===== src/rtl/div_pkg.sv =====
// Shared widths, iteration bounds and state encoding for the 64/32 divider.
package div_pkg;

    localparam int unsigned DIVIDEND_W = 64;
    localparam int unsigned DIVISOR_W  = 32;
    localparam int unsigned ITER_W     = 5;
    localparam int unsigned PR_W       = DIVISOR_W + 1;

    localparam logic [ITER_W-1:0] LAST_ITER = ITER_W'(DIVISOR_W - 1);

    typedef enum logic {
        S_IDLE,
        S_DIVIDE
    } div_state_t;

endpackage


===== src/rtl/div64x32_arith.sv =====
// Restoring-division datapath: operand registers, 33-bit compare/subtract,
// quotient shift register and the held result registers.
module div64x32_arith
    import div_pkg::*;
(
    input  logic                  clk,
    input  logic                  reset,
    input  logic [DIVIDEND_W-1:0] i_a,
    input  logic [DIVISOR_W-1:0]  i_b,
    input  logic                  i_load,
    input  logic                  i_iter,
    input  logic                  i_finish,
    input  logic                  i_err,
    output logic                  o_div_error_detect_c,
    output logic [DIVISOR_W-1:0]  o_quotient,
    output logic [DIVISOR_W-1:0]  o_remainder,
    output logic                  o_error
);

    logic [PR_W-1:0]      r_pr;
    logic [DIVISOR_W-1:0] r_lo;
    logic [DIVISOR_W-1:0] r_dv;
    logic [DIVISOR_W-1:0] r_quotient;
    logic [DIVISOR_W-1:0] r_remainder;
    logic                 r_error;

    logic [PR_W-1:0]      w_t;
    logic [PR_W-1:0]      w_dv_ext;
    logic                 w_ge;
    logic [PR_W-1:0]      w_pr_nxt;
    logic [DIVISOR_W-1:0] w_lo_nxt;

    // Quotient would not fit in 32 bits, or divisor is zero.
    assign o_div_error_detect_c = (i_b == '0) ||
                                  (i_a[DIVIDEND_W-1:DIVISOR_W] >= i_b);

    // One restoring step: shift in the next dividend bit, trial subtract.
    // A set pr MSB means the shifted value already exceeds any divisor.
    always_comb begin
        w_t      = {r_pr[DIVISOR_W-1:0], r_lo[DIVISOR_W-1]};
        w_dv_ext = {1'b0, r_dv};
        w_ge     = r_pr[PR_W-1] || (w_t >= w_dv_ext);
        w_pr_nxt = w_ge ? (w_t - w_dv_ext) : w_t;
        w_lo_nxt = {r_lo[DIVISOR_W-2:0], w_ge};
    end

    // Working registers: load on accept, update every iteration.
    always_ff @(posedge clk) begin
        if (reset) begin
            r_pr <= '0;
            r_lo <= '0;
            r_dv <= '0;
        end else if (i_load) begin
            r_pr <= PR_W'(i_a[DIVIDEND_W-1:DIVISOR_W]);
            r_lo <= i_a[DIVISOR_W-1:0];
            r_dv <= i_b;
        end else if (i_iter) begin
            r_pr <= w_pr_nxt;
            r_lo <= w_lo_nxt;
        end
    end

    // Result registers hold until the next completion or error.
    always_ff @(posedge clk) begin
        if (reset) begin
            r_quotient  <= '0;
            r_remainder <= '0;
            r_error     <= 1'b0;
        end else if (i_err) begin
            r_quotient  <= '1;
            r_remainder <= '0;
            r_error     <= 1'b1;
        end else if (i_finish) begin
            r_quotient  <= w_lo_nxt;
            r_remainder <= w_pr_nxt[DIVISOR_W-1:0];
            r_error     <= 1'b0;
        end
    end

    assign o_quotient  = r_quotient;
    assign o_remainder = r_remainder;
    assign o_error     = r_error;

endmodule


===== src/rtl/div64x32_fsm.sv =====
// Sequencer for the divider: accepts start in IDLE, counts 32 iterations,
// raises busy while iterating and pulses done on completion or error.
module div64x32_fsm
    import div_pkg::*;
(
    input  logic clk,
    input  logic reset,
    input  logic i_start,
    input  logic i_div_error_detect,
    output logic o_busy,
    output logic o_done,
    output logic o_load_c,
    output logic o_iter_c,
    output logic o_finish_c,
    output logic o_err_c
);

    div_state_t        r_state;
    div_state_t        w_state_nxt;
    logic [ITER_W-1:0] r_cnt;
    logic [ITER_W-1:0] w_cnt_nxt;
    logic              r_busy;
    logic              w_busy_nxt;
    logic              r_done;
    logic              w_done_nxt;

    // State, counter and registered handshake outputs.
    always_ff @(posedge clk) begin
        if (reset) begin
            r_state <= S_IDLE;
            r_cnt   <= '0;
            r_busy  <= 1'b0;
            r_done  <= 1'b0;
        end else begin
            r_state <= w_state_nxt;
            r_cnt   <= w_cnt_nxt;
            r_busy  <= w_busy_nxt;
            r_done  <= w_done_nxt;
        end
    end

    // Next-state logic and datapath control strobes.
    always_comb begin
        w_state_nxt = r_state;
        w_cnt_nxt   = r_cnt;
        w_busy_nxt  = r_busy;
        w_done_nxt  = 1'b0;
        o_load_c    = 1'b0;
        o_iter_c    = 1'b0;
        o_finish_c  = 1'b0;
        o_err_c     = 1'b0;
        case (r_state)
            S_IDLE: begin
                if (i_start) begin
                    if (i_div_error_detect) begin
                        // Divide-by-zero or overflow finishes immediately.
                        o_err_c    = 1'b1;
                        w_done_nxt = 1'b1;
                    end else begin
                        o_load_c    = 1'b1;
                        w_state_nxt = S_DIVIDE;
                        w_cnt_nxt   = '0;
                        w_busy_nxt  = 1'b1;
                    end
                end
            end
            S_DIVIDE: begin
                o_iter_c  = 1'b1;
                w_cnt_nxt = r_cnt + ITER_W'(1);
                if (r_cnt == LAST_ITER) begin
                    o_finish_c  = 1'b1;
                    w_state_nxt = S_IDLE;
                    w_cnt_nxt   = '0;
                    w_busy_nxt  = 1'b0;
                    w_done_nxt  = 1'b1;
                end
            end
            default: begin
                w_state_nxt = S_IDLE;
                w_busy_nxt  = 1'b0;
            end
        endcase
    end

    assign o_busy = r_busy;
    assign o_done = r_done;

endmodule


===== src/rtl/div64x32_iter.sv =====
// Iterative unsigned 64-by-32 divider: sequencer plus datapath.
module div64x32_iter
    import div_pkg::*;
(
    input  logic                  clk,
    input  logic                  reset,
    input  logic                  start,
    input  logic [DIVIDEND_W-1:0] a,
    input  logic [DIVISOR_W-1:0]  b,
    output logic                  busy,
    output logic                  done,
    output logic                  error,
    output logic [DIVISOR_W-1:0]  quotient,
    output logic [DIVISOR_W-1:0]  remainder
);

    logic w_load;
    logic w_iter;
    logic w_finish;
    logic w_err;
    logic w_div_error_detect;

    div64x32_fsm u_fsm (
        .clk                (clk),
        .reset              (reset),
        .i_start            (start),
        .i_div_error_detect (w_div_error_detect),
        .o_busy             (busy),
        .o_done             (done),
        .o_load_c           (w_load),
        .o_iter_c           (w_iter),
        .o_finish_c         (w_finish),
        .o_err_c            (w_err)
    );

    div64x32_arith u_arith (
        .clk                  (clk),
        .reset                (reset),
        .i_a                  (a),
        .i_b                  (b),
        .i_load               (w_load),
        .i_iter               (w_iter),
        .i_finish             (w_finish),
        .i_err                (w_err),
        .o_div_error_detect_c (w_div_error_detect),
        .o_quotient           (quotient),
        .o_remainder          (remainder),
        .o_error              (error)
    );

endmodule


===== config.mk =====
export PLATFORM = ihp-sg13g2
export DESIGN_NAME = div64x32_iter
export DESIGN_NICKNAME = d
export VERILOG_FILES = /design/src/rtl/div_pkg.sv /design/src/rtl/div64x32_arith.sv /design/src/rtl/div64x32_fsm.sv /design/src/rtl/div64x32_iter.sv
export SDC_FILE = /design/constraint.sdc
export NUM_CORES = 1
export LEC_CHECK = 0
export BUFFER_PORTS_ARGS = -buffer_cell sg13g2_buf_4
export CAP_MARGIN = 20
export CORE_MARGIN = 20
export CORE_UTILIZATION = 55
export CTS_BUF_LIST = sg13g2_buf_2 sg13g2_buf_4 sg13g2_buf_8
export CTS_CLUSTER_DIAMETER = 150
export CTS_CLUSTER_SIZE = 4
export DETAILED_ROUTE_END_ITERATION = 10
export GPL_TIMING_DRIVEN = 0
export PLACE_DENSITY = 0.82
export SETUP_SLACK_MARGIN = 0.5
export SLEW_MARGIN = 20
export SYNTH_ARGS = -nofsm -noshare
export SYNTH_HDL_FRONTEND = slang
export SYNTH_SLANG_ARGS = --single-unit

===== constraint.sdc =====
create_clock -name clk -period 2.2 [get_ports clk]
set_clock_uncertainty 0.15 [all_clocks]
set_input_delay 0.44 -clock clk [delete_from_list [all_inputs] [get_ports clk]]
set_output_delay 0.44 -clock clk [all_outputs]
set_load 0.02 [all_outputs]

==> results of run 1 <==
worst max path at each step:
stage	to	from	depth (start not counted)	slack (ns)
after floorplan	u_arith.r_pr[30]	u_arith.r_pr[8]	16	0.22
after global placement	u_arith.r_pr[11]	b[24]	12	-0.77
after detailed placement	u_arith.r_pr[25]	b[24]	16	-1.66
after CTS	u_arith.o_remainder[29]	b[17]	25	-0.30
after global routing	u_arith.o_remainder[18]	a[56]	25	-0.63
final	u_arith.o_remainder[18]	b[26]	25	-0.53
cell usage after synthesis, types with 2 or more instances:
master / count / area, um2
o21ai_1: 107 / 971
dfrbpq_1: 170 / 8330
buf_16: 2 / 90.7
buf_4: 9 / 131
and4_1: 4 / 58.1
inv_1: 58 / 316
xor2_1: 27 / 392
nand2_1: 102 / 740
or3_1: 6 / 76.2
buf_1: 85 / 617
nor2b_1: 71 / 644
nor4_2: 3 / 65.3
and2_1: 10 / 90.7
or4_1: 4 / 58.1
nand3b_1: 10 / 127
a21o_1: 10 / 127
nor3_2: 2 / 32.7
a221oi_1: 32 / 464
and3_1: 13 / 165
buf_2: 18 / 163
mux2_1: 3 / 54.4
nand4_1: 12 / 131
nor4_1: 19 / 207
xnor2_1: 36 / 523
nor2b_2: 5 / 63.5
a21oi_2: 4 / 58.1
a21oi_1: 178 / 1610
nor2_2: 2 / 21.8
nor3_1: 53 / 481
nor2_1: 143 / 1040
nand2b_1: 91 / 826
buf_8: 3 / 70.8
nand3_1: 33 / 299
a22oi_1: 64 / 694
or2_1: 11 / 99.8
power by group:
group / total [uW] / internal, uW / switching, uW
registers: 4600 / 4480 / 113
clock network: 2690 / 1650 / 1040
logic: 4810 / 2410 / 2390
stage by stage:
| stage | setup slack (ns) | TNS, ns | instance area [um2] | std cells |
|---|---|---|---|---|
| after detailed placement | -1.66 | -190.31 | 25000 | 1812 |
| after floorplan | 0.221 | 0 | 22000 | 1572 |
| after global placement | -0.767 | -105.05 | 24400 | 1736 |
| after CTS | -0.301 | -22.19 | 28800 | 1950 |
| after global routing | -0.633 | -65.27 | 29700 | 1982 |
| final | -0.532 | -48.38 | 29700 | 1982 |
routing by layer:
| layer | GRT usage | routed length, um |
|---|---|---|
| Metal4 | 0.0230 | 9720 |
| Metal5 | 0.000997 | 438 |
| Metal2 | 0.384 | 30900 |
| Metal3 | 0.226 | 26500 |
kinds of logic (layout without fill, tap and decap cells):
logic type / count (synthesis) / after routing
compound gates: 395 / 395
xor+xnor: 63 / 63
buf+inv: 175 / 585
flops: 170 / 170
mux: 3 / 3
other cells: 1 / 170
simple gates: 596 / 596
layout make-up:
| cell class | count | area [um2] | share of cell area |
|---|---|---|---|
| Clock buffer | 49 | 1160 | 0.0390 |
| Buffer | 117 | 1890 | 0.0636 |
| Clock inverter | 10 | 54.4 | 0.00184 |
| Tie cell | 170 | 1230 | 0.0416 |
| Inverter | 58 | 330 | 0.0111 |
| Timing Repair Buffer | 351 | 5680 | 0.191 |
| Sequential cell | 170 | 8340 | 0.281 |
| Multi-Input combinational cell | 1057 | 11000 | 0.370 |
cells in the final DEF, fill, tap and decap left out, types with 3 or more instances in the layout:
cell and count:
a21o_1 10, a21oi_1 99, a21oi_2 83, a221oi_1 32
a22oi_1 64, and2_1 10, and3_1 11, and4_1 4
buf_1 159, buf_16 56, buf_2 37, buf_4 172
buf_8 93, dfrbpq_1 166, dfrbpq_2 4, inv_1 66
mux2_1 3, nand2_1 96, nand2_2 7, nand2b_1 90
nand3_1 33, nand3b_1 10, nand4_1 12, nor2_1 130
nor2_2 15, nor2b_1 51, nor2b_2 25, nor3_1 30
nor3_2 25, nor4_1 11, nor4_2 11, o21ai_1 107
or2_1 11, or3_1 6, or4_1 4, tiehi 170
xnor2_1 36, xor2_1 27
critical path: stages:
cell	delay (ns)
buf_4	0.08
xnor2_1	0.10
and4_1	0.16
nand4_1	0.13
buf_4	0.13
nor4_2	0.20
o21ai_1	0.18
nand4_1	0.08
buf_2	0.11
buf_1	0.08
buf_1	0.07
buf_1	0.08
buf_1	0.08
buf_1	0.07
buf_1	0.07
buf_2	0.08
nand2_2	0.07
buf_8	0.10
nand2_2	0.04
buf_8	0.08
inv_8	0.03
buf_2	0.08
buf_8	0.08
o21ai_1	0.05
a21oi_1	0.08
timing repair:
| action | in CTS | in global routing |
|---|---|---|
| setup buffers | 79 | 32 |
| resized for setup | 229 | 81 |
| pin swaps | 89 | 70 |
| setup endpoints to repair | 170 | 170 |
state kept, by name, indices dropped and copies added (netlist names):
register / flops
u_arith.o_quotient: 32
u_fsm.r_state: 1
u_fsm.r_cnt: 5
u_arith.o_error: 1
u_arith.r_lo: 32
u_arith.o_remainder: 32
u_fsm.o_done: 1
u_arith.r_pr: 33
u_arith.r_dv: 32
u_fsm.o_busy: 1
==> out/results.ini, run 1 <==
[power]
ir_worst_vdd_uv=9190
power_density_mw_per_mm2=408
power.total_uw=12100
p_leak_uw=0.664

[clocking]
clk_pin_slew_ns=0.04
ctsRootBufferMaster=buf_8
cts.hold.buffers_added=0
cts_buffers=49
clock_path_buffers=3
worstSkewPairLatency_ns=0.32
clkSinkCount=170
cts.htree.levels=5
cts_tree=built

[setup_path]
reg2regPathDepth=17
cp-end-kind=flip-flop
rr_startpoint=u_arith.r_dv[8]
crit_fanout=4
critPathKind=input pin to flip-flop
regToRegSetupSlack_ns=-0.35
cp.required_ns=2.23
r2r-end=u_arith.o_remainder[22]
start_kind=input pin
arrival_ns=2.76

[logic_synthesis]
synthXorXnorAreaFrac=0.0460
synthMuxAreaShare=0.00274
synth_ff_type=dfrbpq_1
syn_avg_cell_area_um2=14.2
syn_inst=1403
synth-seq-cells=170
synth_comb_area_leader=simple AND/OR/NAND/NOR gates
synth_compound_area_frac=0.198
mappedNetlistArea_mm2=0.0199
synth_cell_type_count=38
synth_warnings=1
ys_seq_area_frac=0.419
synth_simple_gate_area_frac=0.264

[global_route]
antenna_found_initial=0
track_usage=0.154
grt_pass1_vias=12300
grt_max_degree=17
grt_pass1_wl_um=91700
grt.overflow.total=0

[die]
design.core.area_mm2=0.0351
fp.dieH_um=230
start_util=0.566
fp.dieArea_mm2=0.0529
die_w_um=230
taps=0
io_pins=166
core.rowCount=49

[drt]
postRouteAntennaNets=0
drtIter0Drc=1355
wl_per_cell_um=34.1
viasPerCell=6.80
firstDrtPassIters=5
vias=13500
totalWireLength_um=67500
drc=0

[sta]
worstMarginPinSlew_ns=0.361
drv_fanout=1
finalCritPeriodShare=1.24
setup_viol=170
period_needed_ns=2.73
hold_viol=0
max_clock_freq_ghz=0.366
whs_ns=0.162
rsz0062_at_grt=yes
relSlewSlack=0.856
setup_slack_ns=-0.532
drv_slew=0

[layout]
area_delta_synth_final_pct=49.2
fin_nets=2073
diodes=0
drive_above_1_share=0.269
fill_cells=1133
final_util=0.844

[status]
violations=max-fanout violations, negative setup slack
status=finished with violations

[placed_design]
dp_hpwl_um=44500
buffer_ports.inserted=164
place.gp.congestion=0.550

[flow_run]
cap_violations=0

[worst_hold_path]
hp-class=input pin to flip-flop
worstHoldStart=b[8]
whs_path_depth=3
whs_endpoint=u_arith.r_dv[8]

(Power assumes the default switching activity.)
==> inputs of run 2 (changes only) <==
--- a/config.mk
+++ b/config.mk
@@ -15,6 +15,7 @@
 export DETAILED_ROUTE_END_ITERATION = 10
 export GPL_TIMING_DRIVEN = 0
 export PLACE_DENSITY = 0.82
+export REMOVE_ABC_BUFFERS = 1
 export SETUP_SLACK_MARGIN = 0.5
 export SLEW_MARGIN = 20
 export SYNTH_ARGS = -nofsm -noshare
==> out/results.ini, run 2 (synthesized netlist as in run 1, its figures left out) <==
[status]
status=finished with violations
violations=max-fanout violations, negative setup slack

[power]
power_density_mw_per_mm2=394
sw_frac_of_total=0.290
clockPowerShare=0.237
p_leak_uw=0.692
combPwrFrac=0.347
p_switching_uw=3250
ir_worst_vdd_uv=9390
power_frac_seq=0.416
power.total_uw=11200
p_int_uw=7950

[clocking]
cts_buffers=49
clk_pin_slew_ns=0.03
cts.htree.levels=5
clkSinkCount=170
worstSkewPairLatency_ns=0.32
clock_path_buffers=3
cts_tree=built
ctsRootBufferMaster=buf_8

[sta]
setup_slack_ns=-1.18
worstMarginPinSlew_ns=0.327
max_clock_freq_ghz=0.296
relSlewSlack=0.870
setup_viol=159
finalCritPeriodShare=1.53
period_needed_ns=3.38
drv_fanout=1
rsz0062_at_grt=yes
hold_viol=0
drv_slew=0

[die]
die_w_um=230
fp.dieArea_mm2=0.0529
io_pins=166
taps=0
start_util=0.566
core.rowCount=49
fp.dieH_um=230
design.core.area_mm2=0.0351

[setup_path]
critPathMaxStageDelay_ns=0.26
rr_startpoint=u_arith.r_dv[8]
regToRegSetupSlack_ns=-0.28
cp.required_ns=2.25
critPathKind=input pin to flip-flop
r2r-end=u_arith.o_remainder[22]
crit_slowest_cell=nand4_1
start_kind=input pin
path_delay_family=buffers and inverters
cp-end-kind=flip-flop
arrival_ns=3.42
critPathLaunch=b[19]
cp-endpoint=u_arith.o_error
crit_top_cell=buf_2
crit_cells=36
crit_fanout=4
path_buf_inv=28
reg2regPathDepth=15

[global_route]
track_usage=0.125
antenna_found_initial=0
grt_max_degree=17
grt.overflow.total=0
grt_pass1_vias=11000
grt_pass1_wl_um=76500

[placed_design]
buffer_ports.inserted=165
place.gp.congestion=0.543
dpl_worst_slack_ns=-1.79
place_area_mm2=0.0233
dp_hpwl_um=39200

[layout]
fin_nets=2022
final_util=0.809
drive_above_1_share=0.264
largest_reg_flops=33
top_register=u_arith.r_pr
diodes=0
design_area_mm2=0.0284
final_cell_mix=170 x tiehi, 167 x buf_4, 152 x dfrbpq_1
area_delta_synth_final_pct=42.9
final_common_cell=tiehi

[drt]
viasPerCell=6.55
vias=12700
firstDrtPassIters=5
totalWireLength_um=60300
postRouteAntennaNets=0
drtIter0Drc=1241
drc=0
wl_per_cell_um=31.2

[worst_hold_path]
hp-class=input pin to flip-flop

[flow_run]
cap_violations=0

[run 2: metal layers]
layer,wire length (um),part of all wire,track usage,vias up
Metal1,-,-,-,5848
Metal2,28700,0.48,0.314,5842
Metal3,24400,0.40,0.192,950
Metal4,7080,0.12,0.00899,16
Metal5,113,0.0019,0,-
[run 2: worst min-delay path by stage]
stage / start / end / slack [ns] / depth (start not counted)
floorplan: u_arith.r_pr[32] / u_arith.r_pr[32] / 0.13 / 2
global placement: u_arith.o_error / u_arith.o_error / 0.13 / 2
detailed placement: u_arith.o_error / u_arith.o_error / 0.14 / 2
CTS: b[26] / u_arith.r_dv[26] / 0.15 / 3
global route: b[21] / u_arith.r_dv[21] / 0.10 / 3
finish: b[21] / u_arith.r_dv[21] / 0.15 / 3
[run 2: area by class of cell]
| class | count | area (um2) |
|---|---|---|
| clock inverter | 10 | 54.4 |
| fill | 1299 | 6710 |
| multi-input combinational | 1057 | 10900 |
| tie | 170 | 1230 |
| timing repair buffer | 417 | 6410 |
| clock buffer | 49 | 1160 |
| inverter | 58 | 321 |
| sequential | 170 | 8360 |
[run 2: per-stage QoR]
stage | instances | hold slack [ns] | setup TNS, ns
after floorplan | 1455 | 0.130 | -349.81
after global placement | 1620 | 0.133 | -780.31
after detailed placement | 1741 | 0.144 | -163.27
after CTS | 1831 | 0.151 | -24.45
after global routing | 1931 | 0.105 | -49.52
final | 1931 | 0.153 | -41.65
[run 2: power groups by stage]
| stage | logic [uW] | clock network [uW] | registers (uW) |
|---|---|---|---|
| finish | 3880 | 2660 | 4660 |
| global placement | 2500 | 0 | 4690 |
| global route | 4110 | 2790 | 4670 |
| CTS | 2890 | 2630 | 4630 |
| floorplan | 1750 | 0 | 4680 |
| detailed placement | 2670 | 0 | 4670 |
[run 2: worst reg2reg max path, delay by kind of cell (launching register included)]
kind / cells / stage delay (ns)
buffers and inverters: 4 / 0.45
flip-flops: 1 / 0.20
XOR/XNOR: 1 / 0.22
multiplexers: 1 / 0.15
AND/OR/NAND/NOR: 6 / 0.81
AO/OA/AOI/OAI: 3 / 0.37
[run 2: timing repair]
item,CTS,global route
pin swaps,25,102
hold buffers,0,0
setup endpoints to repair,170,170
gates resized for setup,102,314
setup buffers,31,100
==> inputs of run 3 (changes only) <==
--- a/config.mk
+++ b/config.mk
@@ -5,6 +5,7 @@
 export SDC_FILE = /design/constraint.sdc
 export NUM_CORES = 1
 export LEC_CHECK = 0
+export ABC_AREA = 1
 export BUFFER_PORTS_ARGS = -buffer_cell sg13g2_buf_4
 export CAP_MARGIN = 20
 export CORE_MARGIN = 20
@@ -14,7 +15,7 @@
 export CTS_CLUSTER_SIZE = 4
 export DETAILED_ROUTE_END_ITERATION = 10
 export GPL_TIMING_DRIVEN = 0
-export PLACE_DENSITY = 0.82
+export PLACE_DENSITY = 0.83
 export REMOVE_ABC_BUFFERS = 1
 export SETUP_SLACK_MARGIN = 0.5
 export SLEW_MARGIN = 20
==> out/results.ini, run 3 <==
[drt]
drc=0
viasPerCell=6.59
drtIter0Drc=1371
vias=12300
wl_per_cell_um=33.5
firstDrtPassIters=5
postRouteAntennaNets=0
totalWireLength_um=62600

[setup_path]
crit_top_cell=nand2_2
path_buf_inv=5
path_delay_family=simple AND/OR/NAND/NOR gates
reg2regPathDepth=39
regToRegSetupSlack_ns=-1.29
arrival_ns=3.49
rr_startpoint=u_arith.r_lo[31]
critPathKind=flip-flop to flip-flop
cp-end-kind=flip-flop
crit_slowest_cell=nand3_1
start_kind=flip-flop
r2r-end=u_arith.o_remainder[0]
crit_cells=39
crit_fanout=7
cp.required_ns=2.20
critPathMaxStageDelay_ns=0.24

[logic_synthesis]
synth_top_cell_by_area=dfrbpq_1
syn_inst=1238
synth_most_common_cell=nand2_1
syn_avg_cell_area_um2=14.4
synth-seq-cells=170
synth.top_cell.area_share=0.469
synth_ff_type=dfrbpq_1
synth_area_leaders=dfrbpq_1 47%, nand2_1 7.2%, a21oi_1 6.1%
synth_common_cells=176 x nand2_1, 170 x dfrbpq_1, 148 x nor2_1
synth_warnings=1
synth_cell_type_count=29
mappedNetlistArea_mm2=0.0178
ys_seq_area_frac=0.469

[placed_design]
buffer_ports.inserted=165
dp_hpwl_um=35000
place_area_mm2=0.0214
place.gp.congestion=0.553

[global_route]
track_usage=0.145
grt_max_degree=17
grt_pass1_wl_um=79500
grt_pass1_vias=10900
antenna_found_initial=0
grt.overflow.total=0

[power]
power_density_mw_per_mm2=475
power.total_uw=12800
p_leak_uw=0.561
ir_worst_vdd_uv=9250

[sta]
rsz0062_at_grt=yes
setup_viol=170
drv_fanout=1
hold_viol=0
finalCritPeriodShare=1.58
worstMarginPinSlew_ns=0.404
setup_slack_ns=-1.29
drv_slew=0
max_clock_freq_ghz=0.287
relSlewSlack=0.839
period_needed_ns=3.49

[die]
start_util=0.569
die_w_um=220
fp.dieH_um=220
core.rowCount=46
design.core.area_mm2=0.0312
taps=0
io_pins=166
fp.dieArea_mm2=0.0483

[clocking]
cts.hold.buffers_added=0
worstSkewPairLatency_ns=0.32
cts_buffers=49
clk_pin_slew_ns=0.03
cts.htree.levels=5
cts_tree=built
ctsRootBufferMaster=buf_8
clock_path_buffers=3
clkSinkCount=170

[layout]
area_delta_synth_final_pct=51.7
final_common_cell=buf_1
top_register=u_arith.r_pr
drive_above_1_share=0.319
design_area_mm2=0.0270
largest_reg_flops=33
diodes=0
fin_nets=1960
fill_cells=940
final_cell_mix=182 x buf_1, 174 x buf_4, 170 x tiehi

[flow_run]
cap_violations=0

[worst_hold_path]
whs_endpoint=u_arith.r_dv[28]
whs_path_depth=3
hp-class=input pin to flip-flop
worstHoldStart=b[28]

[status]
violations=max-fanout violations, negative setup slack
status=finished with violations

## run 3: cell types whose count changed in the layout (fill, tap and decap cells not counted), moves of 42 or more
cell | previous run | this run
buf_1 | 135 | 182
nand2b_1 | 88 | 31
nand2_2 | 31 | 144
nor2b_1 | 56 | 14
inv_1 | 65 | 147
a21oi_1 | 123 | 71
## run 3: power breakdown
| part | internal (uW) | switching, uW | total (uW) |
|---|---|---|---|
| clock | 1650 | 1030 | 2680 |
| sequential | 4520 | 127 | 4650 |
| combinational | 2630 | 2850 | 5480 |
## run 3: timing repair
item / 4_1_cts / 5_1_grt
cloned: 0 / 0
endpoints found under the setup margin: 170 / 170
resized for setup: 255 / 200
pin swaps: 40 / 50
setup buffers: 139 / 57
## run 3: metrics by stage
stage	setup TNS, ns	util	hold slack, ns	cells	setup WS [ns]
CTS	-78.08	0.811	0.130	1812	-0.587
floorplan	-333.94	-	0.120	1339	-2.43
global route	-148.31	0.864	0.129	1869	-1.43
global placement	-782.71	0.660	0.131	1504	-5.87
finish	-121.99	0.864	0.149	1869	-1.29
detailed placement	-220.45	0.686	0.143	1614	-1.76
## run 3: per-layer routing
metal   part of all wire  GRT usage  routed length [um]  vias up
Metal1                 -          -                   -     5341
Metal2              0.44      0.372               27500     5592
Metal3              0.38      0.205               24100     1334
Metal4              0.17     0.0255               10800       50
Metal5            0.0033          0                 208        -
## run 3: kinds of logic after synthesis
kind of cell | count (synthesis) | synth area share
compound gates | 327 | 0.189
xor+xnor | 29 | 0.0237
flops | 170 | 0.469
other cells | 1 | 0.000408
buf+inv | 213 | 0.0892
simple gates | 498 | 0.229
## run 3: worst max path at each step
| stage | startpoint | to | slack (ns) |
|---|---|---|---|
| finish | u_arith.r_lo[31] | u_arith.o_remainder[0] | -1.29 |
| global route | u_arith.r_lo[31] | u_arith.o_remainder[0] | -1.43 |
| CTS | a[32] | u_arith.r_lo[18] | -0.59 |
| detailed placement | a[32] | u_arith.r_dv[22] | -1.76 |
| global placement | a[32] | u_arith.r_dv[10] | -5.87 |
| floorplan | a[32] | u_arith.r_dv[10] | -2.43 |
## run 3: worst reg2reg max path, delay by kind of cell (launching register included)
| family | cells | stage delay (ns) |
|---|---|---|
| flops | 1 | 0.21 |
| buf+inv | 5 | 0.42 |
| compound gates | 3 | 0.44 |
| simple gates | 31 | 2.11 |
## run 3: area by class of cell
| type | count | area, um2 | share of cell area |
|---|---|---|---|
| inverters | 145 | 855 | 0.0317 |
| tie cells | 170 | 1230 | 0.0458 |
| clock inverters | 10 | 54.4 | 0.00202 |
| flip-flops and latches | 170 | 8340 | 0.309 |
| clock buffers | 49 | 1160 | 0.0429 |
| repair buffers | 471 | 6770 | 0.251 |
| multi-input cells | 854 | 8560 | 0.317 |
